$ cat config.mk
export PLATFORM = ihp-sg13g2
export DESIGN_NAME = m2_iso_bridge_flat
export DESIGN_NICKNAME = d
export VERILOG_FILES = /design/src/rtl/m2_iso_bridge_pkg.sv /design/src/rtl/m2_iso_bridge_if.sv /design/src/rtl/m2_iso_bridge_ch_pipe.sv /design/src/rtl/m2_iso_bridge.sv /design/src/flat_wrapper.sv
export SDC_FILE = /design/constraint.sdc
export NUM_CORES = 1
export LEC_CHECK = 0
export BUFFER_PORTS_ARGS = -buffer_cell sg13g2_buf_4
export CORE_MARGIN = 30
export CORE_UTILIZATION = 40
export CTS_CLUSTER_DIAMETER = 60
export CTS_CLUSTER_SIZE = 5
export DETAILED_ROUTE_END_ITERATION = 10
export PLACE_DENSITY = 0.7
export SYNTH_ARGS = -nofsm -noshare
export SYNTH_HDL_FRONTEND = slang
export SYNTH_SLANG_ARGS = --single-unit
$ cat constraint.sdc
create_clock -name ck -period 2.2 [get_ports ck]
set_input_delay 0.33 -clock ck [delete_from_list [all_inputs] [get_ports ck]]
set_output_delay 0.33 -clock ck [all_outputs]
set_load 0.05 [all_outputs]
$ cat src/rtl/m2_iso_bridge_pkg.sv
// m2_bridge_pkg: shared FSM encoding and parameter defaults/ranges for the isolation bridge.
package m2_bridge_pkg;

    typedef enum logic [1:0] {S_RUN, S_DRAIN, S_ISOLATED, S_RESUME} bridge_state_e;

    localparam logic [1:0] ST_RUN      = S_RUN;
    localparam logic [1:0] ST_DRAIN    = S_DRAIN;
    localparam logic [1:0] ST_ISOLATED = S_ISOLATED;
    localparam logic [1:0] ST_RESUME   = S_RESUME;

    localparam int NUM_CH_DEF     = 4;
    localparam int NUM_CH_MIN     = 1;
    localparam int NUM_CH_MAX     = 16;
    localparam int PIPE_DEPTH_DEF = 1;
    localparam int PIPE_DEPTH_MIN = 1;
    localparam int PIPE_DEPTH_MAX = 8;
    localparam int CNT_W_DEF      = 8;
    localparam int CNT_W_MIN      = 2;
    localparam int CNT_W_MAX      = 16;

    // wide enough to count up to PIPE_DEPTH_MAX-1
    localparam int DRAIN_W = 4;

endpackage

$ cat src/rtl/m2_iso_bridge_if.sv
// m2_iso_bridge_if: upstream ready / downstream execute bus plus isolation and counter signals.
interface m2_iso_bridge_if #(
    parameter int NUM_CH = 4,
    parameter int CNT_W  = 8
);
    logic                    isolate_req;
    logic                    cnt_clr;
    logic [NUM_CH-1:0]       ready_i;
    logic [NUM_CH-1:0]       execute_o;
    logic                    isolate_ack;
    logic [NUM_CH*CNT_W-1:0] exec_cnt;

    modport master (
        output isolate_req, cnt_clr, ready_i,
        input  execute_o, isolate_ack, exec_cnt
    );

    modport slave (
        input  isolate_req, cnt_clr, ready_i,
        output execute_o, isolate_ack, exec_cnt
    );
endinterface

$ cat src/rtl/m2_iso_bridge_ch_pipe.sv
// m2_ch_pipe: one channel's ready->execute shift register and saturating execute counter.
module m2_ch_pipe #(
    parameter int PIPE_DEPTH = 1,
    parameter int CNT_W      = 8
) (
    input  logic             ck,
    input  logic             arst,
    input  logic             cnt_clr,
    input  logic             din,
    output logic             dout,
    output logic [CNT_W-1:0] cnt
);
    logic [PIPE_DEPTH-1:0] sr;

    assign dout = sr[PIPE_DEPTH-1];

    always_ff @(posedge ck) begin
        if (arst) begin
            sr  <= '0;
            cnt <= '0;
        end else begin
            sr  <= PIPE_DEPTH'({sr, din});
            cnt <= cnt_clr ? '0 : (dout && cnt != '1) ? cnt + CNT_W'(1) : cnt;
        end
    end
endmodule

$ cat src/rtl/m2_iso_bridge.sv
// m2_iso_bridge: per-channel ready->execute pipelines with a shared drain/isolate FSM.
module m2_iso_bridge
    import m2_bridge_pkg::*;
#(
    parameter int NUM_CH     = NUM_CH_DEF,
    parameter int PIPE_DEPTH = PIPE_DEPTH_DEF,
    parameter int CNT_W      = CNT_W_DEF
) (
    input logic ck,
    input logic arst,
    m2_iso_bridge_if.slave bus
);
    logic [1:0]              state, state_nx;
    logic [DRAIN_W-1:0]      drain_cnt;
    logic                    mask;
    logic                    ack;
    logic [NUM_CH-1:0]       stage_in;
    logic [NUM_CH-1:0]       exe;
    logic [NUM_CH*CNT_W-1:0] cnt_all;

    // the request itself masks the sample it arrives with, so nothing new enters once draining starts
    always_comb begin
        mask     = state == ST_RUN ? bus.isolate_req : 1'b1;
        stage_in = bus.ready_i & ~{NUM_CH{mask}};
        state_nx = state == ST_RUN      ? (bus.isolate_req ? ST_DRAIN : ST_RUN)
                 : state == ST_DRAIN    ? (drain_cnt == DRAIN_W'(PIPE_DEPTH - 1) ? ST_ISOLATED : ST_DRAIN)
                 : state == ST_ISOLATED ? (bus.isolate_req ? ST_ISOLATED : ST_RESUME)
                 : ST_RUN;
    end

    always_ff @(posedge ck) begin
        if (arst) begin
            state     <= ST_RUN;
            drain_cnt <= '0;
            ack       <= 1'b0;
        end else begin
            state     <= state_nx;
            drain_cnt <= state == ST_DRAIN ? drain_cnt + DRAIN_W'(1) : '0;
            ack       <= state_nx == ST_ISOLATED;
        end
    end

    for (genvar k = 0; k < NUM_CH; k++) begin : g_ch
        m2_ch_pipe #(
            .PIPE_DEPTH(PIPE_DEPTH),
            .CNT_W     (CNT_W)
        ) u_ch (
            .ck     (ck),
            .arst   (arst),
            .cnt_clr(bus.cnt_clr),
            .din    (stage_in[k]),
            .dout   (exe[k]),
            .cnt    (cnt_all[k*CNT_W +: CNT_W])
        );
    end

    assign bus.execute_o   = exe;
    assign bus.isolate_ack = ack;
    assign bus.exec_cnt    = cnt_all;
endmodule

$ cat src/flat_wrapper.sv
// flat-port wrapper written by rule: the top's interface ports become plain ports
module m2_iso_bridge_flat import m2_bridge_pkg::*;
#(
    parameter int NUM_CH     = NUM_CH_DEF,
    parameter int PIPE_DEPTH = PIPE_DEPTH_DEF,
    parameter int CNT_W      = CNT_W_DEF
)
  (ck, arst, bus_isolate_req, bus_cnt_clr, bus_ready_i, bus_execute_o, bus_isolate_ack, bus_exec_cnt);
  m2_iso_bridge_if #(.NUM_CH(NUM_CH), .CNT_W(CNT_W)) bus_i ();
  input logic ck;
  input logic arst;
  input wire logic [$bits(bus_i.isolate_req)-1:0] bus_isolate_req;
  input wire logic [$bits(bus_i.cnt_clr)-1:0] bus_cnt_clr;
  input wire logic [$bits(bus_i.ready_i)-1:0] bus_ready_i;
  output wire logic [$bits(bus_i.execute_o)-1:0] bus_execute_o;
  output wire logic [$bits(bus_i.isolate_ack)-1:0] bus_isolate_ack;
  output wire logic [$bits(bus_i.exec_cnt)-1:0] bus_exec_cnt;
  assign bus_i.isolate_req = bus_isolate_req;
  assign bus_i.cnt_clr = bus_cnt_clr;
  assign bus_i.ready_i = bus_ready_i;
  assign bus_execute_o = bus_i.execute_o;
  assign bus_isolate_ack = bus_i.isolate_ack;
  assign bus_exec_cnt = bus_i.exec_cnt;
  m2_iso_bridge #(.NUM_CH(NUM_CH), .PIPE_DEPTH(PIPE_DEPTH), .CNT_W(CNT_W)) u_core (.ck(ck), .arst(arst), .bus(bus_i));
endmodule
==> metrics.cfg, run 1 <==
[sta]
finalSetupViolations = 0
relSlewSlack_pct = 88.53
rsz0062_at_grt = no
final_max_slew_viol_count = 0
period_share_pct = 44.99
tightest_slew_ns = 0.2877
holdWs_ns = 0.2462
finClkSkew_ns = 0.005823
final_hold_viol_count = 0
drv_fanout = 0
fin_crit_ns = 0.9897
setup-tns-final_ns = 0
fmax_mhz = 1010

[worst_setup_path]
crit_family = flip-flops
critPathRequiredTime_ns = 1.87
arrival_ns = 0.66
slowest_delay_ns = 0.26
crit_buf_inv = 1
criticalPathCategory = reg -> out
endpoint_kind = output port
cp.depth = 1
cp_cell_sequence = buf_4
worstSetupStartpointType = flop
crit_fanout = 8
critPathSlowestCell = dfrbpq_1
rr_worst_depth = 4

[logic_synthesis]
yosysSeqAreaShare_pct = 54.58
synth_seq_cells = 43
syn_area_per_cell_um2 = 17.31
yosys_warnings = 1
yosysUniqueCellTypes = 30
netlist_area_um2 = 3859
syn_inst = 223

[status]
status = complete, no violations

[clock_tree]
clock_latency_ns = 0.23
cts.repair.resized = 0
cts_buffer_depth = 2
root_buffer = buf_4
post-cts-setup-buffers = 0
h-tree-depth = 3
cts_tree = built
tritoncts.num_buffers = 9
clkTransAtPathRegs_ns = 0.05
cts.sinks = 43
hold_buffers = 0

[finish]
fillers = 539
drive_gt1_share_pct = 17.83
antenna_cells = 0
fin_nets = 319
final_common_cell = buf_4
post-route-util_pct = 52.59
fin_cells = 314
layout_common_cells = buf_4 (53), dfrbpq_1 (43), tiehi (43)
areaGrowthSynthToFinish_pct = 26.09

[route]
wire_per_inst_um = 22.48
post_drt_via_cell_ratio = 5.468
drc = 0
dr.pass1.iters = 4
vias = 1717
routed_wl_um = 7059
drt_iter0_drc = 152
ant_nets = 0

[global_route]
grt_max_degree = 9
grt_pass1_vias = 1698
grt_usage_pct = 4.060
grt_pass1_wl_um = 11070
antenna_found_initial = 0
grt.overflow.total = 0

[die]
die-area_um2 = 25040
coreArea_um2 = 9253
ios = 45
die_width_um = 158.2
initial_utilization_pct = 41.71
placement_rows = 25
taps = 0
dieHeight_um = 158.2

[pwr]
peakVddDrop_mv = 1.702
p_per_area_nw_per_um2 = 304.5
leakagePower_uw = 0.2944

[placement]
gp_congestion = 0.5169
hpwlAfterDp_um = 5589
port_buffers = 44
dp.cells = 300

[hold_path]
hold_path.class = in -> reg
hold_path_depth = 2

[run]
drv_cap = 0

synthesized netlist by cell type:
| master | number | area share, % |
|---|---|---|
| mux2_1 | 1 | 0.47 |
| nor4_2 | 1 | 0.56 |
| buf_2 | 7 | 1.6 |
| or4_1 | 1 | 0.38 |
| or2_1 | 1 | 0.24 |
| inv_1 | 14 | 2.0 |
| tiehi | 1 | 0.19 |
| and4_1 | 12 | 4.5 |
| buf_8 | 1 | 0.61 |
| nor3_1 | 13 | 3.1 |
| and3_2 | 1 | 0.33 |
| nor2b_1 | 2 | 0.47 |
| and2_1 | 15 | 3.5 |
| a22oi_1 | 1 | 0.28 |
| nand3_1 | 13 | 3.1 |
| or3_1 | 1 | 0.33 |
| a221oi_1 | 3 | 1.1 |
| nand4_1 | 6 | 1.7 |
| and3_1 | 11 | 3.6 |
| dfrbpq_1 | 43 | 55 |
| xor2_1 | 3 | 1.1 |
| and2_2 | 1 | 0.28 |
| nand2b_1 | 1 | 0.24 |
| nor2_1 | 9 | 1.7 |
| a21oi_1 | 33 | 7.8 |
| nor4_1 | 3 | 0.85 |
| nand2_1 | 8 | 1.5 |
| o21ai_1 | 11 | 2.6 |
| xnor2_1 | 1 | 0.38 |
| buf_1 | 5 | 0.94 |
path summary, 6_finish.rpt:
path,startpoint,to,slack [ns]
hold / removal,bus_ready_i[3],u_core.g_ch[3].u_ch.dout,0.25
setup / recovery,u_core.g_ch[1].u_ch.cnt[5],bus_exec_cnt[13],1.21
hold reg to reg,u_core.drain_cnt[0],u_core.drain_cnt[0],0.32
setup reg to reg,u_core.g_ch[2].u_ch.cnt[1],u_core.g_ch[2].u_ch.cnt[6],1.23
stage by stage:
step                worst slack [ns]  area, µm²  total power [µW]
finish                         1.210       4866              1482
global route                   1.152       4866              1533
CTS                            1.181       4866              1497
detailed placement             1.030       4708              1159
global placement               1.054       4708              1158
floorplan                      1.190       4164              1135
power breakdown:
group | total [µW] | internal, µW | switching, µW
Combinational | 62.6 | 23.3 | 39.2
Clock | 338 | 157 | 180
Sequential | 1080 | 1070 | 9.88
Total | 1480 | 1250 | 229
metal layers:
metal	up-vias	routed length [µm]	track usage, %
Metal5	-	0	0
Metal3	28	3220	6.582
Metal4	0	122	0
Metal2	723	3716	10.04
Metal1	966	-	-
registers in the layout (all words and copies together) (netlist names):
signal and count:
u_core.state 2, u_core.drain_cnt 4, u_core.g_ch.u_ch.cnt 32, u_core.bus.isolate_ack 1
u_core.g_ch.u_ch.dout 4
cell type report:
type | count | area (µm²) | area share [%]
clock inverters | 5 | 27.22 | 0.5593
tie cells | 43 | 312.1 | 6.413
multi-input cells | 152 | 1546 | 31.77
flip-flops and latches | 43 | 2107 | 43.29
repair buffers | 48 | 667.7 | 13.72
clock buffers | 9 | 130.6 | 2.685
inverters | 14 | 76.20 | 1.566
kinds of logic (layout without fill, tap and decap cells):
family / Yosys count / count (layout) / share of synthesized area (%)
multiplexers: 1 / 1 / 0.4702
AND/OR/NAND/NOR: 99 / 99 / 26.33
other: 1 / 43 / 0.1881
buffers and inverters: 27 / 76 / 5.172
XOR/XNOR: 4 / 4 / 1.504
AO/OA/AOI/OAI: 48 / 48 / 11.75
flip-flops: 43 / 43 / 54.58
Note: power is estimated with default switching activity, not from simulation.
==> run 2, diff against run 1 <==
Clock period 2.2 ns to 0.93 ns, I/O delays scaled along.
==> metrics.cfg, run 2 (synthesized netlist as in run 1, its figures left out) <==
[status]
status = complete, no violations

[worst_setup_path]
crit_buf_inv = 0  ; -1
cp.depth = 3  ; +2
cp_cell_sequence = and4_1 > nand3_1 > a221oi_1
slowest_delay_ns = 0.25  ; about the same
critPathRequiredTime_ns = 1.01  ; -0.86 ns
worstSetupStartpointType = flop
critPathSlowestCell = and4_1
r2r_slack_ns = 0.06  ; -1.17 ns
endpoint_kind = flop
rr_worst_depth = 3  ; -1
crit_family = simple AND/OR/NAND/NOR gates
arrival_ns = 0.95  ; +0.29 ns
crit_fanout = 7  ; -1
criticalPathCategory = reg -> reg

[finish]
antenna_cells = 0  ; unchanged
fin_cells = 333  ; +6.1%
fillers = 525  ; -2.6%
fin_nets = 336  ; +5.3%
regMostFlops = u_core.g_ch.u_ch.cnt
drive_gt1_share_pct = 21.02  ; +3.2 points
areaGrowthSynthToFinish_pct = 30.32
final_common_cell = buf_4
layout_common_cells = buf_4 (53), tiehi (43), a21oi_1 (33)
largest_reg_flops = 32  ; unchanged

[pwr]
leakagePower_uw = 0.2873  ; -2.4%
peakVddDrop_mv = 4.264  ; +150%
finalPower_uw = 3524  ; +140%
p_per_area_nw_per_um2 = 700.7  ; +130%

[global_route]
grt_pass1_wl_um = 11350  ; +2.5%
antenna_found_initial = 0  ; unchanged
grt.overflow.total = 0  ; unchanged
grt_pass1_vias = 1771  ; +4.3%
grt_usage_pct = 4.076  ; +0.016 points
grt_max_degree = 9  ; unchanged

[route]
ant_nets = 0  ; unchanged
drc = 0  ; unchanged
vias = 1793  ; +4.4%
routed_wl_um = 7334  ; +3.9%
drt_iter0_drc = 107  ; -30%
wire_per_inst_um = 22.02  ; -2.0%
dr.pass1.iters = 4  ; unchanged
post_drt_via_cell_ratio = 5.384  ; -1.5%

[clock_tree]
cts.sinks = 43  ; unchanged
h-tree-depth = 3  ; unchanged
cts_tree = built
clkTransAtPathRegs_ns = 0.05  ; about the same
root_buffer = buf_4
post-cts-setup-buffers = 0  ; unchanged
hold_buffers = 0  ; unchanged
cts_buffer_depth = 2  ; unchanged
tritoncts.num_buffers = 9  ; unchanged
clock_latency_ns = 0.22  ; about the same
cts.repair.resized = 0  ; unchanged

[hold_path]
hold_path.class = in -> reg
hold_path_depth = 2  ; unchanged

[placement]
port_buffers = 44  ; unchanged
dp.cells = 317  ; +5.7%
hpwlAfterDp_um = 5978  ; +7.0%
place_ws_ns = 0.07496  ; -0.9554 ns
gp_congestion = 0.5155  ; -0.27%

[sta]
setup_ws_ns = 0.05912  ; -1.151 ns
tightest_slew_ns = 0.1808  ; -0.1069 ns
finClkSkew_ns = 0.004782  ; -0.001041 ns
setup-tns-final_ns = 0  ; unchanged
relSlewSlack_pct = 92.79  ; +4.3 points
final_max_slew_viol_count = 0  ; unchanged
final_hold_viol_count = 0  ; unchanged
period_share_pct = 93.64
fmax_mhz = 1148
rsz0062_at_grt = no
drv_fanout = 0  ; unchanged
finalSetupViolations = 0  ; unchanged
fin_crit_ns = 0.8709

[die]
placement_rows = 25  ; unchanged
coreArea_um2 = 9253  ; unchanged
die_width_um = 158.2  ; unchanged
ios = 45  ; unchanged
taps = 0  ; unchanged
dieHeight_um = 158.2  ; unchanged
die-area_um2 = 25040  ; unchanged
initial_utilization_pct = 41.71  ; unchanged

[run]
drv_cap = 0  ; unchanged

[run 2: changes by cell type in the layout (fill, tap and decap cells not counted), sizes merged]
cell / previous run / this run
buf: 57 / 76
[run 2: area by class of cell]
cell class,instances,area [µm²],share of cell area [%]
tie cells,43,312.1,6.205
repair buffers,65,792.9,15.76
inverters,14,76.20,1.515
multi-input cells,152,1546,30.74
flip-flops and latches,43,2130,42.35
clock buffers,11,145.2,2.886
clock inverters,5,27.22,0.5411
[run 2: worst paths after layout]
| path | end | startpoint |
|---|---|---|
| worst min-delay path | u_core.g_ch[0].u_ch.dout | bus_ready_i[0] |
| worst min register to register | u_core.g_ch[0].u_ch.cnt[1] | u_core.g_ch[0].u_ch.cnt[1] |
| worst max-delay path | u_core.g_ch[0].u_ch.cnt[6] | u_core.g_ch[0].u_ch.cnt[0] |
| worst max register to register | u_core.g_ch[0].u_ch.cnt[6] | u_core.g_ch[0].u_ch.cnt[0] |
[run 2: layer usage]
metal / GRT usage, % / wire length [µm] / vias to the layer above
Metal1: - / - / 1003
Metal2: 10.87 / 4212 / 752
Metal3: 5.995 / 2984 / 38
Metal4: 0 / 138 / 0
Metal5: 0 / 0 / -
[run 2: where the power goes]
part	total (µW)	internal, µW	switching (µW)
Sequential	2560	2540	18.7
Clock	805	396	409
Combinational	162	61.0	101
[run 2: metrics by stage]
| step | hold WS (ns) | instance area [µm²] | utilization [%] |
|---|---|---|---|
| floorplan | 0.1922 | 4188 | - |
| global placement | 0.2911 | 4857 | 52.49 |
| detailed placement | 0.2926 | 4857 | 52.49 |
| CTS | 0.04897 | 5030 | 54.35 |
| global route | 0.03740 | 5030 | 54.35 |
| finish | 0.05957 | 5030 | 54.35 |
==> run 3, diff against run 2 <==
Settings changed: CORE_UTILIZATION 40 to 55, MAX_ROUTING_LAYER set to Metal4, PLACE_DENSITY 0.7 to 0.89.
==> metrics.cfg, run 3 (synthesized netlist as in run 1, its figures left out) <==
[placement]
hpwlAfterDp_um = 5788  ; -3.2%
gp_congestion = 0.6204  ; +20%
port_buffers = 44  ; unchanged
place_ws_ns = 0.08006  ; +0.005094 ns

[sta]
relSlewSlack_pct = 88.71  ; -4.1 points
final_max_slew_viol_count = 0  ; unchanged
setup-tns-final_ns = 0  ; unchanged
rsz0062_at_grt = no
final_hold_viol_count = 0  ; unchanged
fmax_mhz = 1142  ; -0.58%
drv_fanout = 0  ; unchanged
finalSetupViolations = 0  ; unchanged
tightest_slew_ns = 0.2830  ; +0.1022 ns
fin_crit_ns = 0.8760  ; +0.005106 ns
finClkSkew_ns = 0.008130  ; +0.003347 ns
setup_ws_ns = 0.05401  ; -0.005106 ns
period_share_pct = 94.19  ; +0.55 points

[status]
status = complete, no violations

[worst_setup_path]
crit_start = u_core.g_ch[2].u_ch.dout
criticalPathCategory = reg -> reg
r2r_slack_ns = 0.05  ; about the same
worstSetupStartpointType = flop
r2r-end = u_core.g_ch[2].u_ch.cnt[4]
crit_path_end = u_core.g_ch[2].u_ch.cnt[4]
endpoint_kind = flop
reg2reg_from = u_core.g_ch[2].u_ch.dout
critPathRequiredTime_ns = 1.02  ; about the same
crit_fanout = 8  ; +1
rr_worst_depth = 4  ; +1
arrival_ns = 0.97  ; +0.02 ns

[pwr]
leakagePower_uw = 0.1517  ; -47%
p_per_area_nw_per_um2 = 708.3  ; +1.1%
p_comb_share_pct = 4.5  ; about the same
pwr-share-clk_pct = 22.8  ; about the same
peakVddDrop_mv = 8.215  ; +93%
internal_power_uw = 2981  ; -0.51%
p_sw_share_pct = 15.40  ; +0.42 points
switchingPower_uw = 542.7  ; +2.8%
seqPwrFrac_pct = 72.6  ; about the same

[die]
coreArea_um2 = 6946  ; -25%
taps = 0  ; unchanged
initial_utilization_pct = 55.56  ; +14 points
die_width_um = 143.8  ; -9.1%
dieHeight_um = 143.8  ; -9.1%
placement_rows = 22  ; -12%
die-area_um2 = 20670  ; -17%
ios = 45  ; unchanged

[clock_tree]
clkTransAtPathRegs_ns = 0.05  ; about the same
cts.sinks = 43  ; unchanged
h-tree-depth = 3  ; unchanged
root_buffer = buf_4
tritoncts.num_buffers = 9  ; unchanged
cts_tree = built
clock_latency_ns = 0.23  ; about the same
cts_buffer_depth = 2  ; unchanged
hold_buffers = 0  ; unchanged

[route]
post_drt_via_cell_ratio = 5.625  ; +4.5%
routed_wl_um = 7358  ; +0.33%
vias = 1828  ; +2.0%
drt_iter0_drc = 129  ; +21%
drc = 0  ; unchanged
ant_nets = 0  ; unchanged
dr.pass1.iters = 4  ; unchanged
wire_per_inst_um = 22.64  ; +2.8%

[hold_path]
hold_path.class = in -> reg
hold_path_depth = 2  ; unchanged

[global_route]
grt_max_degree = 9  ; unchanged
grt.overflow.total = 0  ; unchanged
grt_usage_pct = 7.037  ; +3.0 points
antenna_found_initial = 0  ; unchanged
grt_pass1_vias = 1836  ; +3.7%
grt_pass1_wl_um = 11560  ; +1.9%

[finish]
largest_reg_flops = 32  ; unchanged
fin_nets = 329  ; -2.1%
antenna_cells = 0  ; unchanged
regArea_um2 = 2130  ; unchanged
areaGrowthSynthToFinish_pct = 28.91
fillers = 325  ; -38%
layout_common_cells = buf_4 (53), tiehi (43), a21oi_1 (33)
drive_gt1_share_pct = 22.15  ; +1.1 points
final_common_cell = buf_4
multi_input_comb_area_um2 = 1548  ; +0.12%
regMostFlops = u_core.g_ch.u_ch.cnt

[run]
drv_cap = 0  ; unchanged

==> run 3: cell count changes in the layout (fill, tap and decap cells not counted), sizes merged <==
cell	change
buf	-8
==> run 3: how the worst min path moves through the flow <==
stage                                     endpoint  slack (ns)      startpoint
after floorplan             u_core.bus.isolate_ack        0.19            arst
after global routing      u_core.g_ch[1].u_ch.dout        0.03  bus_ready_i[1]
after detailed placement  u_core.g_ch[1].u_ch.dout        0.29  bus_ready_i[1]
final                     u_core.g_ch[0].u_ch.dout        0.05  bus_ready_i[0]
after CTS                 u_core.g_ch[1].u_ch.dout        0.05  bus_ready_i[1]
after global placement    u_core.g_ch[1].u_ch.dout        0.29  bus_ready_i[1]
==> run 3: routing by layer <==
metal | vias up | GRT usage, % | wire [µm]
Metal3 | 41 | 7.491 | 3114
Metal1 | 987 | - | -
Metal5 | - | - | 0
Metal2 | 800 | 13.49 | 4087
Metal4 | 0 | 0 | 157
==> run 3: power by group through the flow <==
stage               Combinational, µW  Sequential, µW  Clock (µW)
CTS                               159            2560         827
finish                            160            2560         805
floorplan                        85.4            2600           0
global route                      177            2560         895
detailed placement                158            2590           0
global placement                  154            2590           0
==> run 3: what timing repair did <==
item	in CTS	in global routing
resized for setup	0	2
endpoints found under the setup margin	0	2
setup buffers	0	0
endpoints found under the hold margin	0	0
==> run 3: critical path, stage by stage (launching register included) <==
cell and delay (ns):
dfrbpq_1 0.23, and3_1 0.23, buf_1 0.12, a21oi_1 0.07
nor3_1 0.10
==> run 3: final cells by class <==
cell class	instances	area share [%]
sequential	43	42.82
multi-input combinational	152	31.11
timing repair buffer	58	14.95
tie	43	6.273
clock buffer	10	2.772
inverter	14	1.532
clock inverter	5	0.5470
==> run 3: through the flow <==
step	std cells	total power (µW)	utilization, %	hold slack, ns	area, µm²
2_1_floorplan	265	2688	-	0.1922	4188
3_3_place_gp	310	2744	69.20	0.2903	4806
3_5_place_dp	310	2750	69.20	0.2932	4806
4_1_cts	325	3544	71.58	0.04503	4971
5_1_grt	325	3630	71.63	0.03478	4975
6_report	325	3524	71.63	0.05413	4975
